`config.mk`:
```
export PLATFORM = asap7
export DESIGN_NAME = issue_ctrl
export DESIGN_NICKNAME = d
export VERILOG_FILES = /design/src/rtl/issue_pkg.sv /design/src/rtl/issue_scoreboard.sv /design/src/rtl/issue_ctrl.sv
export SDC_FILE = /design/constraint.sdc
export NUM_CORES = 1
export LEC_CHECK = 0
export ABC_CLOCK_PERIOD_IN_PS = 470
export BUFFER_PORTS_ARGS = -buffer_cell BUFx2_ASAP7_75t_R
export CAP_MARGIN = 0
export CORE_ASPECT_RATIO = 0.9
export CORE_MARGIN = 1.5
export CORE_UTILIZATION = 34
export CORNER = BC
export DETAILED_ROUTE_END_ITERATION = 7
export SYNTH_ARGS = -nofsm -noshare
export SYNTH_HDL_FRONTEND = slang
export SYNTH_HIERARCHICAL = 1
export SYNTH_MINIMUM_KEEP_SIZE = 0
export SYNTH_SLANG_ARGS = --single-unit
```
`constraint.sdc`:
```
# times in ps, capacitances in fF
create_clock -name clk -period 470 [get_ports clk]
set_input_delay 47 -clock clk [delete_from_list [all_inputs] [get_ports clk]]
set_output_delay 47 -clock clk [all_outputs]
set_load 0.5 [all_outputs]
```
`src/rtl/issue_pkg.sv`:
```
// Shared decode helpers and state type for the in-order bundle issue controller.
// Optional stall counter in issue_ctrl is enabled by defining ISSUE_PERF_EN.
package issue_pkg;

    localparam logic [6:0] OPC_LUI    = 7'b0110111;
    localparam logic [6:0] OPC_AUIPC  = 7'b0010111;
    localparam logic [6:0] OPC_JAL    = 7'b1101111;
    localparam logic [6:0] OPC_OP     = 7'b0110011;
    localparam logic [6:0] OPC_STORE  = 7'b0100011;
    localparam logic [6:0] OPC_BRANCH = 7'b1100011;

    typedef enum logic [0:0] {
        ST_EMPTY = 1'b0,
        ST_HOLD  = 1'b1
    } state_e;

    function automatic logic [6:0] opcode_of(input logic [31:0] ins);
        return ins[6:0];
    endfunction

    function automatic logic [4:0] rd_of(input logic [31:0] ins);
        return ins[11:7];
    endfunction

    function automatic logic [4:0] rs1_of(input logic [31:0] ins);
        return ins[19:15];
    endfunction

    function automatic logic [4:0] rs2_of(input logic [31:0] ins);
        return ins[24:20];
    endfunction

    function automatic logic reads_rs1(input logic [31:0] ins);
        logic [6:0] op;
        op = opcode_of(ins);
        return !(op == OPC_LUI || op == OPC_AUIPC || op == OPC_JAL);
    endfunction

    function automatic logic reads_rs2(input logic [31:0] ins);
        logic [6:0] op;
        op = opcode_of(ins);
        return op == OPC_OP || op == OPC_STORE || op == OPC_BRANCH;
    endfunction

    function automatic logic writes_rd(input logic [31:0] ins);
        logic [6:0] op;
        op = opcode_of(ins);
        return !(op == OPC_STORE || op == OPC_BRANCH);
    endfunction

endpackage

```
`src/rtl/issue_scoreboard.sv`:
```
// Per-register writeback countdown; reports registers whose result
// cannot yet be consumed by an instruction issuing this cycle.
module issue_scoreboard
    import issue_pkg::*;
#(
    parameter int NUM_LANES = 2,
    parameter int EX_LAT    = 2
) (
    input  logic                   clk,
    input  logic                   rst,
    input  logic [NUM_LANES-1:0]   set_valid_i,
    input  logic [NUM_LANES*5-1:0] set_idx_i,
    output logic [31:0]            busy_o
);

    logic [2:0]  r_cnt [32];
    logic [31:0] w_set;

    always_comb begin
        w_set = '0;
        for (int l = 0; l < NUM_LANES; l++) begin
            if (set_valid_i[l]) begin
                w_set[set_idx_i[l*5 +: 5]] = 1'b1;
            end
        end
        w_set[0] = 1'b0;
    end

    always_ff @(posedge clk or negedge rst) begin
        if (!rst) begin
            for (int r = 0; r < 32; r++) begin
                r_cnt[r] <= '0;
            end
        end else begin
            for (int r = 0; r < 32; r++) begin
                if (w_set[r]) begin
                    r_cnt[r] <= 3'(EX_LAT);
                end else if (r_cnt[r] != '0) begin
                    r_cnt[r] <= r_cnt[r] - 3'd1;
                end
            end
        end
    end

    // A count of 1 means the result lands this cycle and reaches a consumer
    // issuing now, so only larger counts block.
    always_comb begin
        for (int r = 0; r < 32; r++) begin
            busy_o[r] = r_cnt[r] > 3'd1;
        end
    end

endmodule

```
`src/rtl/issue_ctrl.sv`:
```
// Holds one fetch bundle and issues its longest hazard-free in-order prefix.
// Define ISSUE_PERF_EN to add the stall_cnt_o performance counter.
module issue_ctrl
    import issue_pkg::*;
#(
    parameter int NUM_LANES  = 2,
    parameter int DATA_WIDTH = 32,
    parameter int EX_LAT     = 2
) (
    input  logic                            clk,
    input  logic                            rst,
    input  logic                            bundle_valid_i,
    input  logic [NUM_LANES*DATA_WIDTH-1:0] bundle_i,
    output logic                            bundle_ready_o,
    input  logic                            flush_i,
    output logic [NUM_LANES-1:0]            issue_valid_o,
    output logic [NUM_LANES*DATA_WIDTH-1:0] issue_instr_o,
    output logic                            stall_o
`ifdef ISSUE_PERF_EN
    ,
    output logic [31:0]                     stall_cnt_o
`endif
);

    localparam int IW = (DATA_WIDTH < 32) ? DATA_WIDTH : 32;

    state_e                          r_state;
    logic [NUM_LANES-1:0]            r_mask;
    logic [NUM_LANES*DATA_WIDTH-1:0] r_buf;

    logic [31:0]            w_ins [NUM_LANES];
    logic [31:0]            w_busy;
    logic [31:0]            w_claim;
    logic                   w_stop;
    logic                   w_haz;
    logic [NUM_LANES-1:0]   w_issue;
    logic [NUM_LANES-1:0]   w_set_vld;
    logic [NUM_LANES*5-1:0] w_set_idx;
    logic [NUM_LANES-1:0]   w_left;
    logic                   w_accept;

    always_comb begin
        for (int i = 0; i < NUM_LANES; i++) begin
            w_ins[i] = '0;
            w_ins[i][IW-1:0] = r_buf[i*DATA_WIDTH +: IW];
        end
    end

    // w_claim tracks destinations taken by older lanes issuing this cycle.
    always_comb begin
        w_issue = '0;
        w_claim = '0;
        w_stop  = 1'b0;
        w_haz   = 1'b0;
        for (int i = 0; i < NUM_LANES; i++) begin
            if (r_mask[i] && !w_stop) begin
                w_haz = (reads_rs1(w_ins[i]) &&
                         (w_busy[rs1_of(w_ins[i])] ||
                          w_claim[rs1_of(w_ins[i])])) ||
                        (reads_rs2(w_ins[i]) &&
                         (w_busy[rs2_of(w_ins[i])] ||
                          w_claim[rs2_of(w_ins[i])])) ||
                        (writes_rd(w_ins[i]) &&
                         (w_busy[rd_of(w_ins[i])] ||
                          w_claim[rd_of(w_ins[i])]));
                if (w_haz) begin
                    w_stop = 1'b1;
                end else begin
                    w_issue[i] = 1'b1;
                    if (writes_rd(w_ins[i]) && rd_of(w_ins[i]) != 5'd0) begin
                        w_claim[rd_of(w_ins[i])] = 1'b1;
                    end
                end
            end
        end
        if (r_state != ST_HOLD || flush_i) begin
            w_issue = '0;
        end
    end

    always_comb begin
        w_set_vld = '0;
        w_set_idx = '0;
        for (int i = 0; i < NUM_LANES; i++) begin
            w_set_vld[i] = w_issue[i] && writes_rd(w_ins[i]);
            w_set_idx[i*5 +: 5] = rd_of(w_ins[i]);
        end
    end

    issue_scoreboard #(
        .NUM_LANES (NUM_LANES),
        .EX_LAT    (EX_LAT)
    ) u_sb (
        .clk         (clk),
        .rst         (rst),
        .set_valid_i (w_set_vld),
        .set_idx_i   (w_set_idx),
        .busy_o      (w_busy)
    );

    always_comb begin
        if (flush_i) begin
            bundle_ready_o = 1'b0;
        end else if (r_state == ST_EMPTY) begin
            bundle_ready_o = 1'b1;
        end else begin
            bundle_ready_o = w_issue == r_mask;
        end
    end

    assign w_accept      = bundle_valid_i && bundle_ready_o;
    assign w_left        = r_mask & ~w_issue;
    assign issue_valid_o = w_issue;
    assign issue_instr_o = (r_state == ST_HOLD) ? r_buf : '0;
    assign stall_o       = (r_state == ST_HOLD) && !flush_i &&
                           (w_issue == '0);

    always_ff @(posedge clk or negedge rst) begin
        if (!rst) begin
            r_state <= ST_EMPTY;
            r_mask  <= '0;
            r_buf   <= '0;
        end else if (flush_i) begin
            r_state <= ST_EMPTY;
            r_mask  <= '0;
        end else if (w_accept) begin
            r_state <= ST_HOLD;
            r_mask  <= '1;
            r_buf   <= bundle_i;
        end else if (r_state == ST_HOLD) begin
            r_mask <= w_left;
            if (w_left == '0) begin
                r_state <= ST_EMPTY;
            end
        end
    end

`ifdef ISSUE_PERF_EN
    logic [31:0] r_stall_cnt;

    always_ff @(posedge clk or negedge rst) begin
        if (!rst) begin
            r_stall_cnt <= '0;
        end else if (stall_o) begin
            r_stall_cnt <= r_stall_cnt + 32'd1;
        end
    end

    assign stall_cnt_o = r_stall_cnt;
`endif

endmodule

```
* Word-level counts from Yosys, hierarchy flattened
Memories as Yosys holds them, arrays and structs flattened.
Index checks and enable logic that the tools add are counted.
** Word-level totals
- Register bits after elaboration :: 163
- Output and inout port bits :: 68
- Memory bits (writable) :: 0
- Memories :: 3
- Input port bits :: 68
- ROM bits :: 96
- Latch bits :: 0
- Word-level logic and storage cells :: 347
** Memories
- (no name shown) :: depth 32, width 1, rd ports 1, clocked after memory_dff 0, wr ports 0, RTL line issue_ctrl.sv:65 : w_claim[rd_of(w_ins[i])]));
- (no name shown) :: depth 32, width 1, rd ports 1, clocked after memory_dff 0, wr ports 0, RTL line issue_ctrl.sv:62 : w_claim[rs2_of(w_ins[i])])) ||
- (no name shown) :: depth 32, width 1, rd ports 1, clocked after memory_dff 0, wr ports 0, RTL line issue_ctrl.sv:59 : w_claim[rs1_of(w_ins[i])])) ||
** Cells by class
- Bitwise gates (word level) :: 5
- Shifts and indexed selects :: 0
- Divide/modulo/power cells :: 0
- Order comparisons :: 40
- Multiplexer cells :: 109
- Add/subtract/negate cells :: 32
- Equal/unequal tests :: 13
- Reductions and logical operators :: 110
- $mul :: 0
** Operators by type and width (number)
- 3-bit 2-to-1 mux :: 62
- 32-bit 2-to-1 mux :: 5
- 3-bit nonzero test :: 33
- 3-bit by 1-bit greater-than comparator with 1-bit output (second input constant) :: 32
- 3-bit by 1-bit subtractor with 3-bit output (second input constant) :: 32
- 64-bit 2-to-1 mux :: 1
- 2-bit nonzero test :: 31
- 1-bit binary-select mux with 5-bit select :: 9
- 7-bit by 6-bit equality test with 1-bit output (second input constant) :: 6
- 5-bit by 6-bit < comparator with 1-bit output (second input constant) :: 6
- 32-bit OR :: 1
- 7-bit equality test (second input constant) :: 4
- 1-bit 2-to-1 mux :: 26
- 1-bit logical OR :: 21
- 1-bit logical AND :: 15
- 7-bit by 5-bit equality test with 1-bit output (second input constant) :: 2
- 1-bit demux with 5-bit select :: 2
- 5-bit by 1-bit >= comparator with 1-bit output (second input constant) :: 2
- 2-bit 2-to-1 mux :: 4
- 1-bit zero test :: 6
- 5-bit nonzero test :: 1
- 2-bit zero test :: 2
- 2-bit bitwise AND :: 1
- 2-bit equality test :: 1
- 3 further kinds :: 4

* Depth between registers and ports, before layout
Gate-level depths: netlist (run 1).
- Depth in word-level cells :: 25
- Mapped depth :: 21

* By module
The synthesis (run 1) kept the hierarchy.
** By module, submodules not included
- issue_ctrl :: area each 111.333 µm², instances 1, sequential area each 25.398 µm², cells each 939
- issue_scoreboard :: area each 73.658 µm², instances 1, sequential area each 36.392 µm², cells each 457

* Worst setup path before layout (run 1)
Ideal clock, no wire load.
- Kind :: reg-to-reg
- Start point :: register u_sb/r_cnt[56] (netlist name)
- End point :: register u_sb/r_cnt[52] (netlist name)
- Cell stages (with the launch flop) :: 22
- Arrival time :: 447.2 ps
- Library setup time :: 15.3 ps
- Clock period less this slack :: 462.5 ps
- Slack :: 7.5 ps
- Path buffers :: 5
- Cells stage by stage :: DFFASRHQNx1 -> NAND2x1 -> BUFx4 -> NAND2x1 -> OA211x2 -> AO21x1 -> OR4x1 -> NAND3x2 -> AO221x1 -> BUFx6f -> BUFx12f -> OA31x2 -> AO221x1 -> OA31x2 -> AO21x1 -> OA211x2 -> BUFx6f -> AND2x2 -> NAND2x2 -> BUFx3 -> OR5x1 -> NAND3x1
** On the way
- Word-level cells in the longest chain between the ends :: 21
- Elaborated cells on any way between the ends :: 53
- Classes of those cells :: order compare: 1; mux: 30; bitwise: 1; reduce/logical: 21
** Ends and longest elaborated chain
- start: declaration :: RTL line issue_scoreboard.sv:16 : logic [2:0] r_cnt [32];
- start signal: indexed assignment :: RTL line issue_scoreboard.sv:37 : r_cnt[r] <= 3'(EX_LAT);
- start signal: indexed assignment :: RTL line issue_scoreboard.sv:39 : r_cnt[r] <= r_cnt[r] - 3'd1;
- 3-bit by 1-bit greater-than comparator with 1-bit output (*) :: RTL line issue_scoreboard.sv:49 : busy_o[r] = r_cnt[r] > 3'd1;
- named net w_busy[13] :: RTL line issue_ctrl.sv:32 : logic [31:0] w_busy;
- 1-bit binary-select mux with 5-bit select, on equally long branches :: RTL line issue_ctrl.sv:58, issue_ctrl.sv:61
- 1-bit 2-to-1 mux, on equally long branches :: RTL line issue_ctrl.sv:58, issue_ctrl.sv:61
- 1-bit logical OR, on equally long branches :: RTL line issue_ctrl.sv:58, issue_ctrl.sv:61
- 1-bit logical AND, on equally long branches :: RTL line issue_ctrl.sv:57, issue_ctrl.sv:60
- 1-bit logical OR :: RTL line issue_ctrl.sv:59
- 1-bit logical OR :: RTL line issue_ctrl.sv:62
- [... 8 more ...]
- 1-bit 2-to-1 mux :: RTL line issue_ctrl.sv:66 : if (w_haz) begin
- 1-bit 2-to-1 mux (*) :: RTL line issue_ctrl.sv:56 : if (r_mask[i] && !w_stop) begin
- 2-bit 2-to-1 mux (*) :: RTL line issue_ctrl.sv:76 : if (r_state != ST_HOLD || flush_i) begin
- named net issue_valid_o[1] :: RTL line issue_ctrl.sv:16 : output logic [NUM_LANES-1:0] issue_valid_o,
- 1-bit logical AND (*) :: RTL line issue_ctrl.sv:85 : w_set_vld[i] = w_issue[i] && writes_rd(w_ins[i]);
- named net w_set_vld[1] :: RTL line issue_ctrl.sv:37 : logic [NUM_LANES-1:0] w_set_vld;
- 32-bit 2-to-1 mux (*) :: RTL line issue_scoreboard.sv:22 : if (set_valid_i[l]) begin
- 3-bit 2-to-1 mux or 2-bit nonzero test (tied branches)
The timed path passes the listed nets; every way through them passes the cells marked *. The select of a mux whose other input is x is not followed.
A chain may end at the register's enable or synchronous reset.

* Worst setup path in the final report (run 1)
- Start point :: register u_sb/r_cnt[88] (netlist name)
- End point :: output port stall_o
** On the way
- Word-level cells in the longest chain between the ends :: 20
- Elaborated cells on any way between the ends :: 48
- Classes of those cells :: order compare: 1; mux: 27; reduce/logical: 20
** Ends and longest elaborated chain
- 3-bit by 1-bit greater-than comparator with 1-bit output (*) :: RTL line issue_scoreboard.sv:49
- named net w_busy[2] :: RTL line issue_ctrl.sv:32
- 1-bit binary-select mux with 5-bit select, on equally long branches :: RTL line issue_ctrl.sv:58, issue_ctrl.sv:61
- 1-bit 2-to-1 mux, on equally long branches :: RTL line issue_ctrl.sv:58, issue_ctrl.sv:61
- 1-bit logical OR, on equally long branches :: RTL line issue_ctrl.sv:58, issue_ctrl.sv:61
- 1-bit logical AND, on equally long branches :: RTL line issue_ctrl.sv:57, issue_ctrl.sv:60
- 1-bit logical OR :: RTL line issue_ctrl.sv:59
- 1-bit logical OR :: RTL line issue_ctrl.sv:62
- [... 5 more ...]
- 1-bit logical AND, on equally long branches :: RTL line issue_ctrl.sv:57, issue_ctrl.sv:60
- 1-bit logical OR :: RTL line issue_ctrl.sv:59
- 1-bit logical OR :: RTL line issue_ctrl.sv:62
- 1-bit 2-to-1 mux :: RTL line issue_ctrl.sv:66
- 1-bit 2-to-1 mux :: RTL line issue_ctrl.sv:56
- 2-bit 2-to-1 mux (*) :: RTL line issue_ctrl.sv:76
- 2-bit zero test (*) :: RTL line issue_ctrl.sv:116 : (w_issue == '0);
- 1-bit logical AND (*) :: RTL line issue_ctrl.sv:115 : assign stall_o = (r_state == ST_HOLD) && !flush_i &&
- end: declaration :: RTL line issue_ctrl.sv:18 : output logic stall_o
Marked as above.

==> results of run 1 <==
-- repair_timing --
action                                  CTS  global route
cloned                                    5             0
endpoints found under the hold margin    64             0
endpoints found under the setup margin    4            72
hold buffers                             64             0
resized for setup                        23            10
pin swaps                                16            16
setup buffers                            13            14
-- power groups by stage --
stage	clock network (uW)	logic [uW]	registers, uW
3_3_place_gp	0	840	512
4_1_cts	647	887	502
3_5_place_dp	0	843	512
5_1_grt	665	950	506
2_1_floorplan	0	754	481
6_report	640	922	502
-- worst reg2reg max path: cells and delay by family (launching register included) --
family          cells  stage delay (ps)
compound gates     10              222
buf+inv             2               43
flops               1               44
simple gates        6              143
-- kinds of logic after synthesis --
kind of cell,share of synthesized area [%]
xor gates and xnor gates,0.260
buffers and inverters,9.23
DFF,33.4
AOI/OAI and AO/OA,24.4
and+or+nand+nor,32.7
other,0.0473
-- metrics by stage --
step | instance area [sq um] | power (uW)
4_1_cts | 220 | 2040
5_1_grt | 222 | 2120
3_3_place_gp | 204 | 1350
3_5_place_dp | 204 | 1350
6_report | 222 | 2060
2_1_floorplan | 192 | 1240
-- cells in the final DEF, fill, tap and decap left out, types with 11 or more instances in the layout --
| cell | count |
|---|---|
| AOI211x1 | 11 |
| OA211x2 | 75 |
| OR5x1 | 34 |
| AND4x1 | 52 |
| BUFx2 | 197 |
| NAND2x1 | 205 |
| INVx2 | 14 |
| BUFx3 | 103 |
| OA21x2 | 42 |
| AND2x2 | 55 |
| NAND2x2 | 14 |
| BUFx6f | 22 |
| AOI221x1 | 22 |
| OR3x1 | 43 |
| AO21x1 | 98 |
| OR2x2 | 47 |
| AND3x1 | 19 |
| OAI22x1 | 63 |
| TIEHIx1 | 163 |
| OR4x1 | 48 |
| OAI21x1 | 15 |
| NAND3x1 | 20 |
| NOR2x1 | 84 |
| DFFASRHQNx1 | 163 |
| INVx1 | 93 |
| BUFx16f | 16 |
| AO221x1 | 14 |
-- flip-flops by register name, summed over array words and instances (netlist names) --
register and cells:
r_state 1, r_buf 64, r_mask 2, u_sb/r_cnt 96
-- metal layers --
metal,vias up,wire length (um),global-route usage (%)
M7,-,0,0
M6,0,0,0
M5,0,101,1.61
M4,148,703,3.77
M3,1278,2430,16.5
M2,8813,1990,21.5
M1,5609,-,-
-- layout make-up --
type,instances,area share [%]
Tie cell,163,3.22
Clock buffer,17,2.40
Sequential cell,163,27.9
Tap cell,162,2.13
Inverter,107,2.20
Multi-Input combinational cell,1006,48.2
Clock inverter,15,1.75
Timing Repair Buffer,325,12.2
-- worst min-delay path by stage --
stage	start	to	depth (start not counted)
global route	rst	u_sb/r_cnt[43]	1
floorplan	rst	r_buf[0]	0
detailed placement	r_buf[12]	r_buf[12]	1
global placement	r_buf[31]	r_buf[31]	1
CTS	bundle_i[12]	r_buf[12]	4
finish	rst	u_sb/r_cnt[44]	1
==> metrics.csv, run 1 <==
stage,metric,value,unit
place,place_congestion,0.613,
clock_tree,cts_max_level,4,
place,hpwlAfterDp,3.90,mm
routing,drc_errors,0,
sta,tightest_slew,206,ps
place,portBuffers,135,
critical_path,critPathMaxStageDelay,52,ps
power_and_ir_drop,peakVddDrop,3.83,mV
critical_path,cp_num_cells,17,
clock_tree,cts_tree,done,
critical_path,reg2reg_to,u_sb/r_cnt[31],
run_status,violations,negative setup slack,
routing,routedWlPerCell,2.67,um
sta,fin_ws,-36.3,ps
critical_path,r2r_cells,18,
critical_path,cp_top_family,compound AO/OA/AOI/OAI gates,
sta,setup_viol,5,
power_and_ir_drop,p_leak,0.119,uW
logic_synthesis,yosys.area.top_type,DFFASRHQNx1,
routing,routed-via-count,15800,
routing,first_pass_iters,4,
grt,overflow,0,
logic_synthesis,netlist.area_leader.share,33.4,%
critical_path,path_class,flip-flop to output pin,
power_and_ir_drop,p_int,1170,uW
place,dp_cells,1830,
logic_synthesis,ys_warn_count,33,
logic_synthesis,dominantRegCellSynth,DFFASRHQNx1,
floorplanning,initial_core_util,34.4,%
floorplanning,placementRows,81,
grt,grt_use_total,8.82,%
sta,min_period,506,ps
critical_path,critPathCapture,stall_o,
critical_path,critPathSlowestCell,DFFASRHQNx1,
sta,fin_setup_tns,-81.6,ps
logic_synthesis,synth-seq-cells,163,
logic_synthesis,yosysMostFrequentCell,NAND2x1,
power_and_ir_drop,power_frac_seq,24.3,%
place,place_ws,7.22,ps
worst_hold_path,hold_class,input pin to asynchronous set/reset pin,
sta,finClkSkew,5.98,ps
sta,slew_headroom,35.8,%
cells_and_area,final_core_utilization,41.2,%
logic_synthesis,yosys-top-cells-count,"218 x NAND2x1, 163 x DFFASRHQNx1, 98 x AO21x1, 98 x INVx1, 84 x NOR2x1",
sta,finalHoldViolCount,0,
floorplanning,core,537,sq um
routing,routed_wl,5.23,mm
cells_and_area,area.sequential,61.8,sq um
critical_path,crit_fanout,7,
critical_path,critPathBufInv,5,
clock_tree,path_clk_slew,11,ps
power_and_ir_drop,swShare,43.3,%
logic_synthesis,synthTopCellsByArea,"DFFASRHQNx1 33%, NAND2x1 10%, OAI22x1 5.0%",
logic_synthesis,synthCells,1396,
critical_path,cp.arrival,459,ps
floorplanning,fp.dieH,25.1,um
run_status,status,"finished, violations left",
critical_path,cp_cell_sequence,NAND2x1 > INVx1 > OA211x2 > OR3x1 > AO21x1 > NAND3x2 > BUFx3 > AO221x2 > OR5x1 > AND3x1 > AO221x1 > AO21x1 > OA211x2 > BUFx6f > OR4x2 > INVx2 > BUFx3,
sta,fmax,1980,MHz
power_and_ir_drop,clock_power_share,31.0,%
floorplanning,die-area,693,sq um
grt,grt_max_degree,71,
critical_path,r2r_slack,-0.7,ps
logic_synthesis,ys_seq_area_share,33.4,%
critical_path,cp-start-kind,flip-flop,
power_and_ir_drop,powerDensity,9320,mW/mm^2
critical_path,critPathCaptureType,output pin,
cells_and_area,fin_cells,1958,
run,cap_violations,0,
sta,rsz0062_at_grt,yes,
routing,postRouteAntennaNets,0,
clock_tree,cts-root-buf,BUFx8,
clock_tree,cts_inserted_buffers,17,
logic_synthesis,synthDistinctLibCells,47,
routing,via_per_inst,8.09,
floorplanning,die_w,27.6,um
floorplanning,io_pins,136,
cells_and_area,multi_input_area,107,sq um
critical_path,crit_start,u_sb/r_cnt[88],
cells_and_area,syn2layout_area_growth,19.8,%
cells_and_area,finalNetCount,1851,
logic_synthesis,syn-cell-area,185,sq um
grt,grt_pass1_vias,13800,
sta,holdWs,5.23,ps
critical_path,r2r_start,u_sb/r_cnt[49],
clock_tree,clkLatencyLatePin,63,ps
sta,maxSlewViolCount,0,
sta,period_share,108,%
grt,grt_pass1_wl,7.83,mm
power_and_ir_drop,power_switching,894,uW
power_and_ir_drop,comb_power_share,44.7,%
logic_synthesis,async_flop_share,100,%
clock_tree,numClockSinks,163,
logic_synthesis,synth.avg_cell_area,0.133,sq um
cells_and_area,nFillCells,2636,
cells_and_area,diodes,0,
cells_and_area,final_layout_size_suffix_gt1_share,35.2,%
critical_path,critPathRequiredTime,423,ps
clock_tree,cts_buffer_depth,2,
routing,dr.first_iter.drc_count,458,
(Power assumes the default switching activity.)
==> inputs of run 2 (changes only) <==
ABC_AREA = 1   (was unset)
CAP_MARGIN = unset   (was 0)
==> run 2 against run 1 <==
Compared with the run above:
- the run still ends with negative setup slack unresolved
- clock skew increased by 5.6 ps
- synthesized area is 25% higher
- via count is 20% higher
==> metrics.csv, run 2 <==
stage,metric,value,unit,change
logic_synthesis,netlist.area_leader.share,26.7,%,was 33.4%
logic_synthesis,synthCells,1904,,was 1396
cells_and_area,final_layout_size_suffix_gt1_share,28.9,%,was 35.2%
floorplanning,fp.dieH,27.7,um,was 25.1 um
grt,overflow,0,,unchanged
routing,wl_m4,801,um,was 703 um
power_and_ir_drop,peakVddDrop,3.06,mV,was 3.83 mV
sta,period_share,109,%,was 108%
clock_tree,cts_tree,done,,unchanged
logic_synthesis,yosys-top-cells-count,"296 x NAND2x1, 233 x NOR2x1, 232 x INVx1",,"was 218 x NAND2x1, 163 x DFFASRHQNx1, 98 x AO21x1, 98 x INVx1, 84 x NOR2x1"
critical_path,cp.arrival,466,ps,was 459 ps
cells_and_area,syn2layout_area_growth,25.2,%,was 19.8%
power_and_ir_drop,p_leak,0.162,uW,was 0.119 uW
floorplanning,initial_core_util,34.3,%,was 34.4%
cells_and_area,finalNetCount,2494,,was 1851
sta,rsz0062_at_grt,yes,,unchanged
grt,grt_pass1_wl,9.63,mm,was 7.83 mm
critical_path,path_class,flip-flop to output pin,,unchanged
grt,busiest_layer,M2,,unchanged
cells_and_area,diodes,0,,unchanged
cells_and_area,largest_reg_flops,96,,unchanged
sta,tightest_slew,208,ps,was 206 ps
sta,setup_viol,140,,was 5
routing,drc_errors,0,,unchanged
power_and_ir_drop,powerDensity,7280,mW/mm^2,was 9320 mW/mm^2
clock_tree,cts_max_level,4,,unchanged
run_status,status,"finished, violations left",,unchanged
critical_path,critPathCaptureType,output pin,,unchanged
logic_synthesis,syn-cell-area,231,sq um,was 185 sq um
place,place_area,258,sq um,was 204 sq um
power_and_ir_drop,clock_power_share,30.8,%,was 31.0%
clock_tree,numClockSinks,163,,unchanged
sta,holdWs,8.33,ps,was 5.23 ps
sta,min_period,513,ps,was 506 ps
routing,postRouteAntennaNets,0,,unchanged
power_and_ir_drop,power_switching,932,uW,was 894 uW
run_status,violations,negative setup slack,,unchanged
run,cap_violations,0,,unchanged
sta,maxSlewViolCount,0,,unchanged
routing,routed-via-count,19100,,was 15800
power_and_ir_drop,p_int,1170,uW,about the same
floorplanning,core,674,sq um,was 537 sq um
sta,fin_setup_tns,-1146,ps,was -81.6 ps
grt,grt_use_m2,21.6,%,was 21.5%
power_and_ir_drop,comb_power_share,48.6,%,was 44.7%
clock_tree,cts_inserted_buffers,17,,unchanged
logic_synthesis,async_flop_share,100,%,unchanged
clock_tree,cts_buffer_depth,2,,unchanged
logic_synthesis,synthTopCellsByArea,"DFFASRHQNx1 27%, NAND2x1 11%, OAI21x1 11%",,"was DFFASRHQNx1 33%, NAND2x1 10%, OAI22x1 5.0%"
place,place_ws,14.4,ps,was 7.22 ps
logic_synthesis,synth-seq-cells,163,,unchanged
routing,via_per_inst,7.16,,was 8.09
place,place_congestion,0.602,,was 0.613
floorplanning,die-area,846,sq um,was 693 sq um
floorplanning,die_w,30.5,um,was 27.6 um
routing,m2_length,2.44,mm,was 1.99 mm
sta,fin_ws,-43.3,ps,was -36.3 ps
clock_tree,clkLatencyLatePin,68,ps,was 63 ps
cells_and_area,mostFrequentLayoutCell,NAND2x1,,unchanged
power_and_ir_drop,power_frac_seq,20.6,%,was 24.3%
grt,grt_max_degree,69,,was 71
sta,fmax,1950,MHz,was 1980 MHz
cells_and_area,design_area,289,sq um,was 222 sq um
grt,grt_pass1_vias,17200,,was 13800
logic_synthesis,yosysMostFrequentCell,NAND2x1,,unchanged
logic_synthesis,ys_warn_count,33,,unchanged
routing,routedWlPerCell,2.43,um,was 2.67 um
logic_synthesis,ys_seq_area_share,26.7,%,was 33.4%
routing,first_pass_iters,4,,unchanged
place,portBuffers,135,,unchanged
grt,grt_use_total,9.09,%,was 8.82%
floorplanning,io_pins,136,,unchanged
clock_tree,path_clk_slew,11,ps,about the same
logic_synthesis,synthDistinctLibCells,30,,was 47
sta,finClkSkew,11.6,ps,was 5.98 ps
routing,routed_wl,6.49,mm,was 5.23 mm
grt,use_m3,17.6,%,was 16.5%
logic_synthesis,yosys.area.top_type,DFFASRHQNx1,,unchanged
worst_hold_path,hold_class,input pin to flip-flop,,was input pin to asynchronous set/reset pin
floorplanning,placementRows,91,,was 81
cells_and_area,final_core_utilization,42.9,%,was 41.2%
cells_and_area,largestRegisters,"u_sb/r_cnt x96, r_buf x64, r_mask x2",,unchanged
critical_path,critPathRequiredTime,423,ps,about the same
grt,use_m4,2.95,%,was 3.77%
place,hpwlAfterDp,4.74,mm,was 3.90 mm
sta,slew_headroom,35.0,%,was 35.8%
critical_path,cp-start-kind,flip-flop,,unchanged
routing,m3_length,3.03,mm,was 2.43 mm
critical_path,crit_fanout,6,,was 7
logic_synthesis,dominantRegCellSynth,DFFASRHQNx1,,unchanged
power_and_ir_drop,swShare,44.2,%,was 43.3%
cells_and_area,layout_common_cells,"271 x NAND2x1, 246 x BUFx2, 225 x INVx1, 220 x OAI21x1, 211 x NOR2x1",,"was 205 x NAND2x1, 197 x BUFx2, 163 x DFFASRHQNx1, 163 x TIEHIx1, 103 x BUFx3"
cells_and_area,largest-register,u_sb/r_cnt,,unchanged
routing,dr.first_iter.drc_count,298,,was 458
logic_synthesis,synth.avg_cell_area,0.121,sq um,was 0.133 sq um
clock_tree,cts-root-buf,BUFx8,,unchanged
sta,finalHoldViolCount,0,,unchanged
==> run 2: cell count changes after synthesis, sizes merged, moves of 60 or more <==
| cell | before | now |
|---|---|---|
| AOI21 | 7 | 155 |
| INV | 107 | 248 |
| NAND2 | 219 | 306 |
| NAND3 | 21 | 120 |
| NOR2 | 85 | 242 |
| NOR3 | 2 | 62 |
| OA211 | 75 | 7 |
| OAI21 | 15 | 220 |
| OAI22 | 63 | 0 |
==> run 2: cells by family after synthesis <==
family          share of synthesized area (%)
flops                                    26.7
simple gates                             38.5
compound gates                           25.3
other cells                            0.0378
buf+inv                                  9.45
==> run 2: area by class of cell <==
class                      instances  area (sq um)
clock buffer                      22          6.14
clock inverter                    10          1.71
fill                            3329           385
inverter                         248          11.4
multi-input combinational       1370           151
sequential                       163          61.8
tap                              228          6.65
tie                              163          7.13
timing repair buffer             463          43.3
==> run 2: stage by stage <==
stage | cells | total power [uW]
3_3_place_gp | 2443 | 1340
3_5_place_dp | 2443 | 1340
6_report | 2667 | 2110
2_1_floorplan | 2065 | 1180
5_1_grt | 2667 | 2170
4_1_cts | 2637 | 2070
==> run 2: power groups by stage <==
stage                     Combinational, uW  Sequential (uW)  Clock [uW]
after global placement                  895              441           0
final                                  1020              434         648
after floorplan                         754              427           0
after global routing                   1060              436         675
after CTS                               981              434         658
after detailed placement                900              442           0
==> run 2: critical path, stage by stage, from the launching register on <==
cell and delay (ps):
DFFASRHQNx1 49, NAND2x1 24, INVx1 16, BUFx3 17
AO21x1 16, AOI21x1 11, OAI21x1 11, NAND2x1 15
AOI21x1 18, BUFx6f 18, NAND3x2 22, BUFx6f 22
OAI21x1 9, AOI21x1 12, OAI21x1 10, AOI21x1 16
BUFx3 17, NOR3x1 10, OAI21x1 12, NAND2x1 12
OAI21x1 13, NAND2x1 9, AOI21x1 13, BUFx6f 16
BUFx6f 11
==> run 2: worst paths after layout <==
check	startpoint	endpoint	slack (ps)	cells after the start
setup / recovery	u_sb/r_cnt[22]	bundle_ready_o	-43	24
hold / removal	flush_i	r_state	8	3
setup reg to reg	r_buf[15]	r_buf[26]	-21	30
hold reg to reg	r_buf[29]	r_buf[29]	47	3
max in group asynchronous	rst	u_sb/r_cnt[51]	343	3
min in group asynchronous	rst	r_buf[54]	9	2
==> run 2: what timing repair did <==
| item | in CTS | in global routing |
|---|---|---|
| pin swaps | 68 | 92 |
| endpoints found under the setup margin | 36 | 162 |
| cloned | 5 | 9 |
| endpoints found under the hold margin | 85 | 0 |
| setup buffers | 44 | 23 |
| resized for setup | 58 | 83 |
| hold buffers | 113 | 0 |
==> run 2: metal layers <==
layer  up-vias  share of wire [%]
M7           -                  0
M6           0                  0
M5           0                3.3
M4         179                 12
M3        1271                 47
M2       10600                 38
M1        7004                  -
==> inputs of run 3 (changes only) <==
CORE_ASPECT_RATIO = 1.2   (was 0.9)
CTS_CLUSTER_SIZE = 25   (was unset)
==> run 3 against run 2 <==
Compared with the run above:
- the run ends with negative hold slack, negative setup slack unresolved
- combinational power about the same
- total power down 1.4%
- critical endpoint unchanged
- largest power group unchanged
- global-route usage barely moved
- clock skew is 3.4 ps higher
- clock power about the same
- via count shrank 2.8%
- clock-buffer cell count is 2 lower
- sequential power shrank 0.9%
- first-iteration DRC count fell by 2.3%
==> metrics.csv, run 3 (synthesized netlist as in run 2, its figures left out) <==
stage,metric,value,unit,change
cells_and_area,mostFrequentLayoutCell,NAND2x1,,unchanged
sta,slew_headroom,18.1,%,was 35.0%
critical_path,critPathCaptureType,output pin,,unchanged
sta,holdWs,-1.42,ps,was 8.33 ps
routing,m2_length,2.31,mm,was 2.44 mm
floorplanning,core,674,sq um,about the same
routing,routedWlPerCell,2.52,um,was 2.43 um
critical_path,critPathMaxStageDelay,53,ps,was 49 ps
floorplanning,die_w,26.8,um,was 30.5 um
run,cap_violations,0,,unchanged
run_status,violations,"negative hold slack, negative setup slack",,was negative setup slack
power_and_ir_drop,peakVddDrop,3.54,mV,was 3.06 mV
cells_and_area,largestRegisters,"u_sb/r_cnt x96, r_buf x64, r_mask x2",,unchanged
power_and_ir_drop,swShare,44.7,%,was 44.2%
sta,fin_ws,-21.4,ps,was -43.3 ps
routing,first_pass_iters,4,,unchanged
critical_path,cp-start-kind,flip-flop,,unchanged
clock_tree,clkLatencyLatePin,72,ps,was 68 ps
sta,maxSlewViolCount,0,,unchanged
clock_tree,cts-root-buf,BUFx8,,unchanged
floorplanning,initial_core_util,34.3,%,about the same
clock_tree,cts_buffer_depth,2,,unchanged
sta,rsz0062_at_grt,yes,,unchanged
routing,drc_errors,0,,unchanged
routing,routed_wl,6.54,mm,was 6.49 mm
grt,overflow,0,,unchanged
clock_tree,cts_inserted_buffers,17,,unchanged
cells_and_area,final_core_utilization,42.2,%,was 42.9%
cells_and_area,finalNetCount,2437,,was 2494
floorplanning,fp.dieH,31.6,um,was 27.7 um
power_and_ir_drop,comb_power_share,48.1,%,was 48.6%
critical_path,critPathSlowestCell,DFFASRHQNx1,,unchanged
sta,fin_setup_tns,-452,ps,was -1146 ps
critical_path,cp.arrival,444,ps,was 466 ps
power_and_ir_drop,power_switching,928,uW,was 932 uW
sta,tightest_slew,262,ps,was 208 ps
critical_path,path_class,flip-flop to output pin,,unchanged
grt,grt_max_degree,77,,was 69
power_and_ir_drop,clock_power_share,31.2,%,was 30.8%
critical_path,crit_fanout,7,,was 6
routing,m3_length,3.42,mm,was 3.03 mm
place,place_congestion,0.615,,was 0.602
grt,grt_pass1_vias,16700,,was 17200
clock_tree,numClockSinks,163,,unchanged
critical_path,cp_cell_sequence,NAND2x2 > NAND2x1 > AOI21x1 > INVx1 > AOI21x1 > OAI21x1 > AOI21x1 > OAI21x1 > NAND3x2 > BUFx6f > BUFx12f > OAI21x1 > AOI21x1 > OAI21x1 > NAND3x1 > AOI21x1 > OAI21x1 > NAND2x1 > OAI21x1 > NAND2x1 > AOI21x1 > BUFx3,,was NAND2x1 > INVx1 > BUFx3 > AO21x1 > AOI21x1 > OAI21x1 > NAND2x1 > AOI21x1 > BUFx6f > NAND3x2 > BUFx6f > OAI21x1 > AOI21x1 > OAI21x1 > AOI21x1 > BUFx3 > NOR3x1 > OAI21x1 > NAND2x1 > OAI21x1 > NAND2x1 > AOI21x1 > BUFx6f > BUFx6f
power_and_ir_drop,powerDensity,7300,mW/mm^2,was 7280 mW/mm^2
routing,dr.first_iter.drc_count,291,,was 298
sta,fmax,2030,MHz,was 1950 MHz
power_and_ir_drop,power_frac_seq,20.7,%,was 20.6%
clock_tree,path_clk_slew,12,ps,was 11 ps
routing,wl_m4,568,um,was 801 um
routing,routed-via-count,18500,,was 19100
floorplanning,io_pins,136,,unchanged
clock_tree,cts_max_level,4,,unchanged
clock_tree,cts_tree,done,,unchanged
place,hpwlAfterDp,4.89,mm,was 4.74 mm
cells_and_area,design_area,284,sq um,was 289 sq um
grt,grt_use_total,9.10,%,was 9.09%
place,portBuffers,135,,unchanged
cells_and_area,largest-register,u_sb/r_cnt,,unchanged
grt,grt_pass1_wl,9.68,mm,was 9.63 mm
floorplanning,placementRows,105,,was 91
routing,postRouteAntennaNets,0,,unchanged
cells_and_area,syn2layout_area_growth,23.1,%,was 25.2%
sta,finalHoldViolCount,2,,was 0
cells_and_area,final_layout_size_suffix_gt1_share,27.5,%,was 28.9%
sta,period_share,105,%,was 109%
run_status,status,"finished, violations left",,unchanged
cells_and_area,diodes,0,,unchanged
routing,via_per_inst,7.16,,about the same
worst_hold_path,hold_class,input pin to asynchronous set/reset pin,,was input pin to flip-flop
place,place_area,254,sq um,was 258 sq um
sta,finClkSkew,15.0,ps,was 11.6 ps
critical_path,critPathRequiredTime,423,ps,about the same
sta,setup_viol,83,,was 140
power_and_ir_drop,p_leak,0.159,uW,was 0.162 uW
sta,min_period,491,ps,was 513 ps
cells_and_area,largest_reg_flops,96,,unchanged
power_and_ir_drop,p_int,1150,uW,was 1170 uW
power_and_ir_drop,p_total,2080,uW,was 2110 uW
cells_and_area,layout_common_cells,"259 x NAND2x1, 225 x INVx1, 220 x OAI21x1, 213 x NOR2x1, 198 x BUFx2",,"was 271 x NAND2x1, 246 x BUFx2, 225 x INVx1, 220 x OAI21x1, 211 x NOR2x1"
floorplanning,die-area,846,sq um,about the same
==> run 3: changes by cell type in the layout (fill, tap and decap cells not counted), sizes merged <==
cell / previous run / this run
BUF: 485 / 427
CKINVDC: 3 / 6
INV: 255 / 254
NAND3: 121 / 120
==> run 3: power by group through the flow <==
stage | combinational (uW) | clock [uW] | sequential, uW
after floorplan | 754 | 0 | 427
after global placement | 877 | 0 | 438
after detailed placement | 882 | 0 | 439
after CTS | 947 | 655 | 431
after global routing | 1030 | 675 | 433
final | 999 | 647 | 430
==> run 3: through the flow <==
step | instances | worst slack [ps]
2_1_floorplan | 2065 | 48.6
3_3_place_gp | 2397 | 5.90
3_5_place_dp | 2398 | 1.79
4_1_cts | 2526 | -26.9
5_1_grt | 2592 | -38.2
6_report | 2592 | -21.4
==> run 3: repair_timing <==
action,CTS,global route
endpoints found under the hold margin,48,21
gates resized for setup,61,86
endpoints found under the setup margin,58,160
setup buffers,41,38
hold buffers,46,20
cloned,9,11
pin swaps,27,77
==> run 3: layer usage <==
metal	share of wire, %	global-route usage (%)	up-vias
M5	3.5	2.33	4
M2	35	20.0	10400
M6	0	0	4
M7	0.061	0	-
M4	8.7	2.32	164
M3	52	19.4	1105
M1	-	-	6893
==> run 3: path summary, 6_finish.rpt <==
check / start / end / slack (ps) / depth (start not counted)
max in group asynchronous: rst / u_sb/r_cnt[82] / 339 / 2
worst max register to register: r_buf[20] / u_sb/r_cnt[62] / -12 / 29
worst min register to register: r_buf[14] / r_buf[14] / 47 / 3
worst max-delay path: u_sb/r_cnt[89] / bundle_ready_o / -21 / 22
worst min-delay path: rst / r_buf[49] / -1 / 1
min in group clk: bundle_i[25] / r_buf[25] / 3 / 4
==> run 3: final cells by class <==
| type | count | area, sq um |
|---|---|---|
| clock buffers | 20 | 5.83 |
| clock inverters | 12 | 2.61 |
| fillers | 3271 | 389 |
| inverters | 248 | 11.5 |
| multi-input cells | 1369 | 151 |
| flip-flops and latches | 163 | 61.8 |
| well taps | 210 | 6.12 |
| tie cells | 163 | 7.13 |
| repair buffers | 407 | 38.3 |
==> run 3: critical path, delay by kind of cell (launching register included) <==
kind	cells	cell delay (ps)
buf+inv	4	64
flops	1	53
compound gates	12	147
simple gates	6	100
